<file path="src/rtl/commutator_alloc.sv">
// Channel allocator for the 8-input / 3-output commutator: round-robin grants,
// held until released, driving the packed per-channel mux select bus.
module commutator_alloc #(
  parameter int N_REQ = 8,
  parameter int N_CH  = 3,
  parameter int SEL_W = 3
) (
  input  logic                        clk,
  input  logic                        rst,
  input  logic [N_REQ-1:0]            req,
  input  logic [N_REQ-1:0]            rel,
  output logic [N_CH-1:0][SEL_W-1:0]  control,
  output logic [N_CH-1:0]             ch_valid,
  output logic [N_REQ-1:0]            grant,
  output logic                        full
);

  localparam int TGT_W = $clog2(N_CH);

  logic [N_CH-1:0][SEL_W-1:0] r_owner;
  logic [N_CH-1:0]            r_valid;
  logic [N_REQ-1:0]           r_grant;
  logic                       r_full;
  logic [SEL_W-1:0]           r_rr_ptr;

  logic [N_REQ-1:0]           w_elig;
  logic [N_REQ-1:0]           w_rel_eff;
  logic [SEL_W-1:0]           w_idx;
  logic [SEL_W-1:0]           w_winner;
  logic                       w_found;
  logic [TGT_W-1:0]           w_target;
  logic                       w_has_free;
  logic                       w_alloc;
  logic [N_CH-1:0][SEL_W-1:0] w_owner_nxt;
  logic [N_CH-1:0]            w_valid_nxt;
  logic [N_REQ-1:0]           w_grant_nxt;

  // A requester releasing this cycle is never eligible, so it cannot be
  // regranted until it has been seen idle for a full cycle.
  assign w_elig    = req & ~r_grant & ~rel;
  assign w_rel_eff = rel & r_grant;

  always_comb begin
    w_found  = 1'b0;
    w_winner = '0;
    w_idx    = '0;
    for (int k = 0; k < N_REQ; k++) begin
      w_idx = r_rr_ptr + SEL_W'(k);
      if (!w_found && w_elig[w_idx]) begin
        w_found  = 1'b1;
        w_winner = w_idx;
      end
    end
  end

  // Only channels free at the start of the cycle are candidates; a channel
  // released this cycle becomes allocatable on the next one.
  always_comb begin
    w_has_free = 1'b0;
    w_target   = '0;
    for (int c = N_CH - 1; c >= 0; c--) begin
      if (!r_valid[c]) begin
        w_has_free = 1'b1;
        w_target   = TGT_W'(c);
      end
    end
  end

  assign w_alloc = w_found && w_has_free;

  always_comb begin
    w_valid_nxt = r_valid;
    w_owner_nxt = r_owner;
    w_grant_nxt = r_grant & ~w_rel_eff;
    for (int c = 0; c < N_CH; c++) begin
      if (r_valid[c] && w_rel_eff[r_owner[c]]) begin
        w_valid_nxt[c] = 1'b0;
        w_owner_nxt[c] = '0;
      end
    end
    if (w_alloc) begin
      w_valid_nxt[w_target] = 1'b1;
      w_owner_nxt[w_target] = w_winner;
      w_grant_nxt[w_winner] = 1'b1;
    end
  end

  always_ff @(posedge clk) begin
    if (rst) begin
      r_owner  <= '0;
      r_valid  <= '0;
      r_grant  <= '0;
      r_full   <= 1'b0;
      r_rr_ptr <= '0;
    end else begin
      r_owner <= w_owner_nxt;
      r_valid <= w_valid_nxt;
      r_grant <= w_grant_nxt;
      r_full  <= &w_valid_nxt;
      if (w_alloc) begin
        r_rr_ptr <= w_winner + SEL_W'(1);
      end
    end
  end

  assign control  = r_owner;
  assign ch_valid = r_valid;
  assign grant    = r_grant;
  assign full     = r_full;

endmodule

</file>
<file path="config.mk">
export PLATFORM = ihp-sg13g2
export DESIGN_NAME = commutator_alloc
export DESIGN_NICKNAME = d
export VERILOG_FILES = /design/src/rtl/commutator_alloc.sv
export SDC_FILE = /design/constraint.sdc
export NUM_CORES = 1
export LEC_CHECK = 0
export ABC_CLOCK_PERIOD_IN_PS = 5200
export BUFFER_PORTS_ARGS = -buffer_cell sg13g2_buf_2
export CAP_MARGIN = 30
export CORE_UTILIZATION = 45
export CTS_BUF_LIST = sg13g2_buf_4
export DETAILED_ROUTE_END_ITERATION = 7
export GPL_ROUTABILITY_DRIVEN = 0
export PLACE_DENSITY = 0.72
export SKIP_LAST_GASP = 1
export SLEW_MARGIN = 25
export SYNTH_ARGS = -nofsm -noshare
export SYNTH_HDL_FRONTEND = slang
export SYNTH_SLANG_ARGS = --single-unit
</file>
<file path="constraint.sdc">
create_clock -name clk -period 5.2 [get_ports clk]
set_input_delay 0.78 -clock clk [delete_from_list [all_inputs] [get_ports clk]]
set_output_delay 0.78 -clock clk [all_outputs]
set_load 0.05 [all_outputs]
</file>
==> results_dict.tcl, run 1 <==
set metrics [dict create \
    status "complete, no violations" \
    seq_power_share_pct 29.2 \
    die_w_um 134 \
    initial_core_util_pct 47.3 \
    cp_slowest_cell "o21ai_1" \
    core_um2 9300 \
    first_iter_violations 224 \
    cts-hold-fix-buffers 0 \
    syn_to_final_growth_pct 13.5 \
    crit_family "compound AO/OA/AOI/OAI gates" \
    synth_area_um2 4400 \
    ys_warn_count 1 \
    cts_buffers 5 \
    cap_violations 0 \
    yosys-top-cells-count "25 x nand2_1, 24 x dfrbpq_1, 22 x a21oi_1" \
    postCtsSetupBuffers 0 \
    synth_cell_type_count 39 \
    viasPerCell 6.88 \
    worstPathArrival_ns 2.90 \
    avgRoutedWirePerCell_um 27.3 \
    finalClockSkew_ns 0.00958 \
    cts_buffer_depth 2 \
    clockRootBuffer "buf_4" \
    post_cts_resize_count 0 \
    port_buffers 38 \
    min_period_ns 2.84 \
    timing.fmax_mhz 353 \
    drcViolationCount 0 \
    synth_cells 315 \
    nFillCells 555 \
    hold_viol 0 \
    rsz0062_at_grt "no" \
    taps 0 \
    avgSynthCellArea_um2 14.0 \
    clock-sinks 24 \
    clock_latency_ns 0.19 \
    setup-tns-final_ns 0 \
    cp_common_cell "buf_1" \
    routed_wl_mm 10.5 \
    power.total_mw 1.37 \
    multi_input_area_um2 3000 \
    drive_gt1_share_pct 15.8 \
    ant_nets 0 \
    path_cells "buf_1 -> buf_1 -> buf_1 -> nor2b_2 -> a22oi_1 -> mux4_1 -> and2_1 -> a21oi_1 -> a21oi_1 -> o21ai_1 -> nand2_2 -> mux2_1 -> nor3_2" \
    sw_frac_of_total_pct 46.2 \
    dpl_cell_area_um2 4920 \
    cp_num_buf_inv 3 \
    worst_slew_pin_slew_ns 0.499 \
    max-slew-margin-rel_pct 80.1 \
    die_h_um 134 \
    die-area_um2 17900 \
    p_leak_nw 288 \
    setup_viol_count_final 0 \
    layoutNonFillerInstCount 386 \
    grt_overflow 0 \
    start_kind "flip-flop" \
    synth_ff_type "dfrbpq_1" \
    yosys_register_bits 24 \
    cpPeakStageDelay_ns 0.41 \
    tritoncts "built" \
    vias 2655 \
    nets 406 \
    grt_max_degree 9 \
    p_per_area_nw_per_um2 276 \
    path_max_fanout 8 \
    peakVddDrop_mv 2.10 \
    post-synth-top-count-cell "nand2_1" \
    critPathKind "flip-flop to flip-flop" \
    yosysSeqAreaShare_pct 26.7 \
    place_inst 381 \
    drv_fanout 0 \
    slew_violations 0 \
    yosys-top-cells-area "dfrbpq_1 27%, mux4_1 8.7%, a221oi_1 5.0%" \
    p_int_mw 0.739 \
    cp.required_ns 5.26 \
    seq_area_um2 1180 \
    dp_hpwl_mm 8.61 \
    drtPass1Iterations 4 \
    diodes 0 \
    grtUsageTotal_pct 8.17 \
    grt_pass1_vias 2614 \
    clkTransAtPathRegs_ns 0.05 \
    combinationalPowerShare_pct 65.3 \
    hold_path_class "flip-flop to flip-flop" \
    grt_first_pass_wirelength_mm 16.7 \
    antenna_found_initial 0 \
    fin_crit_sh_pct 54.5 \
    final_cell_area_um2 4990 \
    power.switching_mw 0.634 \
    pwr-share-clk_pct 5.5 \
    yosysTopAreaCell "dfrbpq_1" \
    rows 25 \
    ios 39 \
    synth.top_cell.area_share_pct 26.7 \
    cp-end-kind "flip-flop" \
    htree_levels 2 \
]
cell families after synthesis:
| group | count (synthesis) | synth area share [%] |
|---|---|---|
| DFF | 24 | 26.7 |
| AOI/OAI and AO/OA | 79 | 19.5 |
| buffers and inverters | 30 | 4.91 |
| muxes | 22 | 13.6 |
| xor gates and xnor gates | 2 | 0.660 |
| and+or+nand+nor | 157 | 34.4 |
| other | 1 | 0.165 |
power groups by stage:
stage	Combinational, mW	Sequential [mW]	Clock [mW]
3_5_place_dp	0.883	0.404	0
6_report	0.898	0.401	0.0758
4_1_cts	0.886	0.400	0.0769
2_1_floorplan	0.607	0.472	0
5_1_grt	0.974	0.408	0.0842
3_3_place_gp	0.869	0.403	0
worst register-to-register path, delay by kind of cell (launching register included):
family	cells	stage delay (ns)
AOI/OAI and AO/OA	4	0.82
DFF	1	0.27
buffers and inverters	3	0.54
muxes	2	0.46
and+or+nand+nor	4	0.62
state kept, by name (all words and copies together), names as in the netlist:
name	cells
ch_valid	3
full	1
r_rr_ptr	3
control	9
grant	8
final cells by class:
cell class	count	area share, %
Multi-Input combinational cell	260	60.1
Sequential cell	24	23.6
Timing Repair Buffer	56	9.53
Tie cell	24	3.49
Inverter	17	1.86
Clock buffer	5	1.46
final timing paths:
path          startpoint    endpoint  slack [ns]  depth (start not counted)
max reg2reg  r_rr_ptr[1]  control[4]        2.36                         13
min reg2reg     grant[3]    grant[3]        0.36                          2
max          r_rr_ptr[1]  control[4]        2.36                         13
min             grant[3]    grant[3]        0.36                          2
layer usage:
| layer | global-route usage (%) | vias up | routed length [um] |
|---|---|---|---|
| Metal5 | 0 | - | 0 |
| Metal4 | 0.210 | 0 | 566 |
| Metal3 | 12.5 | 108 | 4530 |
| Metal2 | 21.0 | 1241 | 5440 |
| Metal1 | - | 1306 | - |
through the flow:
step | setup slack [ns] | hold WS (ns) | utilization, %
final | 2.36 | 0.362 | 53.6
after global placement | 2.25 | 0.352 | 52.9
after floorplan | 2.87 | 0.458 | -
after CTS | 2.43 | 0.362 | 53.6
after detailed placement | 2.24 | 0.348 | 52.9
after global routing | 2.16 | 0.392 | 53.6
cell usage in the layout (no fill, tap or decap), types with 2 or more instances in the layout:
cell type	count
a21o_1	6
a21o_2	2
a21oi_1	22
a221oi_1	15
a22oi_1	12
and2_1	13
and3_1	6
and4_1	2
buf_1	18
buf_2	38
buf_4	5
dfrbpq_1	24
inv_1	17
mux2_1	12
mux4_1	10
nand2_1	25
nand2b_1	16
nand3_1	21
nand3b_1	6
nand4_1	5
nor2_1	18
nor2b_1	12
nor2b_2	6
nor3_1	9
nor3_2	4
nor4_1	2
nor4_2	2
o21ai_1	21
or2_1	4
or3_1	2
tiehi	24
Power figures use the tool's default switching activity.
==> run 2: changes to the inputs <==
- ABC_CLOCK_PERIOD_IN_PS: 5200 -> 2350
- PLACE_DENSITY: 0.72 -> 0.74
- clock period: 5.2 -> 2.35 ns (I/O delays scaled with it)
==> run 2 against run 1 <==
Against the previous run:
- count of clock-buffer cells in the layout unchanged
- via count is 1.5% higher
- maximum frequency is 29% higher
- combinational power up 130%
- sequential power grew 120%
- total power rose by 130%
- critical endpoint is now grant[3]
- flip-flop and latch count stayed put
- highest routed layer is now Metal5
- die area unchanged
- critical path type unchanged
- clock power rose by 110%
- routed wire length is essentially flat
- worst hold slack got worse by 0.0052 ns
==> results_dict.tcl, run 2 (synthesized netlist as in run 1, its figures left out) <==
set metrics [dict create \
    cp.required_ns 2.42 \
    worst_slew_pin_slew_ns 0.273 \
    final_common_cell "buf_2" \
    cp_slowest_cell "mux4_1" \
    drcViolationCount 0 \
    worstPathArrival_ns 2.27 \
    place_inst 394 \
    viasPerCell 6.59 \
    cts_buffers 5 \
    layoutNonFillerInstCount 409 \
    clock-sinks 24 \
    clockRootBuffer "buf_4" \
    port_buffers 38 \
    setup_viol_count_final 0 \
    ios 39 \
    timing.fmax_mhz 454 \
    initial_core_util_pct 47.3 \
    peakVddDrop_mv 5.62 \
    syn_to_final_growth_pct 17.7 \
    diodes 0 \
    route.metal4.wl_um 731 \
    cap_violations 0 \
    p_int_mw 1.72 \
    antenna_found_initial 0 \
    max-slew-margin-rel_pct 89.1 \
    grt_first_pass_wirelength_mm 16.4 \
    critPathKind "flip-flop to flip-flop" \
    cp_num_buf_inv 3 \
    cp-end-kind "flip-flop" \
    ant_nets 0 \
    combinationalPowerShare_pct 66.3 \
    sw_frac_of_total_pct 45.1 \
    cpPeakStageDelay_ns 0.25 \
    clock_latency_ns 0.19 \
    status "complete, no violations" \
    power.switching_mw 1.41 \
    largest_register_ffs 9 \
    drtPass1Iterations 4 \
    vias 2695 \
    die-area_um2 17900 \
    taps 0 \
    routed_wl_mm 10.5 \
    fin_crit_sh_pct 93.7 \
    finalClockSkew_ns 0.00444 \
    clkTransAtPathRegs_ns 0.05 \
    path_max_fanout 8 \
    metal3_length_mm 4.77 \
    final_cell_mix "41 x buf_2, 36 x buf_1, 25 x nand2_1, 24 x dfrbpq_1, 24 x tiehi" \
    htree_levels 2 \
    tritoncts "built" \
    grt_overflow 0 \
    pre_cts_slack_ns 0.0623 \
    drive_gt1_share_pct 16.1 \
    die_w_um 134 \
    grt_max_degree 9 \
    rows 25 \
    pwr-share-clk_pct 5.2 \
    hold_path_class "primary input to flip-flop" \
    seq_power_share_pct 28.5 \
    slew_violations 0 \
    start_kind "flip-flop" \
    path_cells "buf_1 -> nor2_1 -> a22oi_1 -> mux4_1 -> and4_1 -> nand3_1 -> buf_1 -> a21o_1 -> a21oi_2 -> buf_1 -> nand4_1 -> a21oi_1" \
    cp_common_cell "buf_1" \
    grt_pass1_vias 2658 \
    drv_fanout 0 \
    crit_family "simple AND/OR/NAND/NOR gates" \
    die_h_um 134 \
    grtUsageTotal_pct 8.02 \
    core_um2 9300 \
    post_cts_resize_count 0 \
    power.total_mw 3.13 \
    min_period_ns 2.20 \
    p_leak_nw 279 \
    worst_slack_ns 0.148 \
    avgRoutedWirePerCell_um 25.8 \
    hold_ws_ns 0.357 \
    hold_viol 0 \
    first_iter_violations 229 \
    drt-metal2-wl_mm 5.01 \
    cts-hold-fix-buffers 0 \
    p_per_area_nw_per_um2 604 \
    dp_hpwl_mm 8.67 \
    cts_buffer_depth 2 \
    nets 429 \
]
## run 2: area by class of cell
type	count	area [um^2]
fillers	547	4120
inverters	17	92.5
multi-input cells	260	3000
clock buffers	5	72.6
repair buffers	79	662
flip-flops and latches	24	1180
tie cells	24	174
## run 2: worst paths after layout
kind,start,to,slack [ns],depth (start not counted)
min,rst,r_rr_ptr[0],0.36,2
min reg2reg,control[5],control[5],0.37,2
max,r_rr_ptr[1],grant[3],0.15,12
max reg2reg,r_rr_ptr[1],grant[3],0.15,12
## run 2: through the flow
| step | TNS, ns | instance area [um^2] | util (%) |
|---|---|---|---|
| floorplan | 0 | 4560 | - |
| global placement | 0 | 5020 | 53.9 |
| CTS | 0 | 5090 | 54.7 |
| finish | 0 | 5170 | 55.6 |
| global route | -0.116 | 5170 | 55.6 |
| detailed placement | 0 | 5020 | 53.9 |
## run 2: timing repair
| action | in CTS | in global routing |
|---|---|---|
| setup endpoints to repair | 0 | 15 |
| hold endpoints to repair | 0 | 0 |
| setup buffers | 0 | 10 |
## run 2: worst register-to-register path, delay by kind of cell, from the launching register on
| family | cells | stage delay (ns) |
|---|---|---|
| buffers and inverters | 3 | 0.45 |
| multiplexers | 1 | 0.25 |
| AND/OR/NAND/NOR | 4 | 0.60 |
| flip-flops | 1 | 0.19 |
| AO/OA/AOI/OAI | 4 | 0.59 |
## run 2: power by group through the flow
| stage | Combinational (mW) | Clock (mW) | Sequential [mW] |
|---|---|---|---|
| 2_1_floorplan | 1.34 | 0 | 1.05 |
| 3_3_place_gp | 1.95 | 0 | 0.898 |
| 3_5_place_dp | 1.98 | 0 | 0.901 |
| 4_1_cts | 1.98 | 0.167 | 0.893 |
| 5_1_grt | 2.24 | 0.179 | 0.913 |
| 6_report | 2.07 | 0.162 | 0.891 |
## run 2: per-layer routing
metal,up-vias,GRT usage [%],share of wire [%]
Metal1,1352,-,-
Metal5,-,0,0.26
Metal4,2,0.420,6.9
Metal3,113,13.3,45
Metal2,1228,19.1,48
==> run 3: changes to the inputs <==
- ABC_AREA: unset -> 1
- PLACE_DENSITY: 0.74 -> 0.76
==> run 3 against run 2 <==
Against the previous run:
- count of clock-buffer cells in the layout is the same
- routed wire length shrank 21%
- final cell count shrank 3.4%
- synthesized area shrank 16%
- clock power is essentially flat
- die area shrank 12%
- synthesized cell count grew 2.9%
- clock skew grew 0.0017 ns
- worst setup slack gained 0.13 ns
- final area shrank 17%
- first-iteration DRC count shrank 28%
- largest cell class unchanged
==> results_dict.tcl, run 3 <==
set metrics [dict create \
    yosysTopAreaCell "dfrbpq_1" \
    hold_path_class "flip-flop to flip-flop" \
    htree_levels 2 \
    ant_nets 0 \
    die_w_um 126 \
    cp.required_ns 2.42 \
    final_cell_mix "60 x nand2_1, 50 x nand3_1, 40 x nor2_1, 40 x buf_2, 35 x inv_1" \
    syn_to_final_growth_pct 15.5 \
    min_period_ns 2.07 \
    max-slew-margin-rel_pct 87.5 \
    diodes 0 \
    critPathKind "flip-flop to flip-flop" \
    grt_max_degree 9 \
    yosysSeqAreaShare_pct 31.7 \
    grt_pass1_vias 2201 \
    rrSetupSlack_ns 0.28 \
    path_cells "xor2_1 -> buf_2 -> buf_2 -> inv_4 -> nand3_1 -> nand3_1 -> nand2_2 -> nor2_2 -> nand3_1 -> nor4_1 -> nand2_2 -> nand2_2 -> inv_1 -> nor2_1 -> a21oi_2 -> a21oi_1" \
    finalClockSkew_ns 0.00617 \
    synth_xor_area_share_pct 1.17 \
    nets 415 \
    antenna_found_initial 0 \
    hold_ws_ns 0.335 \
    worstPathArrival_ns 2.14 \
    clockRootBuffer "buf_4" \
    yosys-top-cells-count "60 x nand2_1, 50 x nand3_1, 40 x nor2_1" \
    synth_cells 324 \
    grt_first_pass_wirelength_mm 13.3 \
    cpPeakStageDelay_ns 0.27 \
    setup-tns-final_ns 0 \
    peakVddDrop_mv 19.2 \
    place_inst 387 \
    utilization_pct 54.6 \
    port_buffers 38 \
    status "complete, no violations" \
    dpl_cell_area_um2 4190 \
    ios 39 \
    synth.area.mux_share_pct 0 \
    avgSynthCellArea_um2 11.4 \
    yosys_register_bits 24 \
    initial_core_util_pct 47.3 \
    seq_power_share_pct 29.5 \
    cap_violations 0 \
    clock_latency_ns 0.19 \
    p_int_mw 1.43 \
    final_common_cell "nand2_1" \
    power.switching_mw 1.46 \
    cts_buffers 5 \
    rsz0062_at_grt "no" \
    grt_overflow 0 \
    setup_viol_count_final 0 \
    layoutNonFillerInstCount 395 \
    drive_gt1_share_pct 16.2 \
    drv_fanout 0 \
    viasPerCell 5.81 \
    dp_hpwl_mm 7.01 \
    synth_area_um2 3710 \
    clock-sinks 24 \
    start_kind "flip-flop" \
    clkTransAtPathRegs_ns 0.05 \
    final_cell_area_um2 4280 \
    synth_ff_type "dfrbpq_1" \
    fin_crit_sh_pct 88.3 \
    synthSimpleGateAreaFrac_pct 42.8 \
    grtUsageTotal_pct 7.44 \
    vias 2294 \
    p_leak_nw 231 \
    first_iter_violations 166 \
    path_max_fanout 6 \
    worst_slew_pin_slew_ns 0.314 \
    sw_frac_of_total_pct 50.5 \
    cp_slowest_cell "dfrbpq_1" \
    synth_cell_type_count 26 \
    hold_viol 0 \
    avgRoutedWirePerCell_um 21.1 \
    drtPass1Iterations 4 \
    cts_buffer_depth 2 \
    ys_warn_count 1 \
    slew_violations 0 \
    core_um2 7850 \
    taps 0 \
    pwr-share-clk_pct 5.7 \
    die-area_um2 15800 \
    timing.fmax_mhz 482 \
    post-synth-top-count-cell "nand2_1" \
    cp-end-kind "flip-flop" \
    synth_compound_area_share_pct 16.0 \
    yosys-top-cells-area "dfrbpq_1 32%, nand3_1 12%, nand2_1 12%" \
    p_per_area_nw_per_um2 675 \
    synth_comb_area_leader "simple AND/OR/NAND/NOR gates" \
    rows 23 \
    drcViolationCount 0 \
    synth.top_cell.area_share_pct 31.7 \
    largest_register_ffs 9 \
    tritoncts "built" \
    die_h_um 126 \
    combinationalPowerShare_pct 64.8 \
    routed_wl_mm 8.35 \
]
==> run 3: power by group through the flow <==
stage	clock network (mW)	logic [mW]	registers (mW)
floorplan	0	1.26	1.00
global placement	0	1.80	0.854
detailed placement	0	1.82	0.860
CTS	0.169	1.84	0.852
global route	0.187	2.08	0.867
finish	0.165	1.87	0.853
==> run 3: layout make-up <==
class | instances | area, um^2
clock buffer | 5 | 72.6
fill | 510 | 3560
inverter | 38 | 216
multi-input combinational | 256 | 2220
sequential | 24 | 1180
tie | 24 | 174
timing repair buffer | 48 | 421
==> run 3: routing by layer <==
layer / wire length (um) / GRT usage, %
Metal2: 4780 / 20.7
Metal4: 285 / 0
Metal5: 0 / 0
Metal3: 3290 / 10.4
==> run 3: final timing paths <==
path	startpoint	endpoint	cells past startpoint
setup reg to reg	r_rr_ptr[1]	r_rr_ptr[2]	16
setup / recovery	r_rr_ptr[1]	r_rr_ptr[2]	16
hold reg to reg	grant[2]	grant[2]	2
hold / removal	grant[2]	grant[2]	2
==> run 3: repair_timing <==
action / 4_1_cts / 5_1_grt
hold buffers: 0 / 0
setup buffers: 0 / 3
endpoints found under the setup margin: 0 / 15
resized for setup: 0 / 0
==> run 3: worst max-delay path, delay by kind of cell, from the launching register on <==
family          cells  cell delay (ns)
flops               1             0.27
simple gates        9             1.12
xor+xnor            1             0.11
compound gates      2             0.10
buf+inv             4             0.34
==> run 3: logic make-up (layout without fill, tap and decap cells) <==
group                     count (synthesis)  after routing
and+or+nand+nor                         190            190
AOI/OAI and AO/OA                        63             63
buffers and inverters                    43             91
DFF                                      24             24
xor gates and xnor gates                  3              3
other                                     1             24
==> run 3: per-stage QoR <==
| stage | total power, mW | worst slack (ns) |
|---|---|---|
| 6_report | 2.89 | 0.275 |
| 5_1_grt | 3.14 | 0.0453 |
| 4_1_cts | 2.86 | 0.186 |
| 3_5_place_dp | 2.68 | 0.213 |
| 3_3_place_gp | 2.65 | 0.218 |
| 2_1_floorplan | 2.26 | 0.614 |
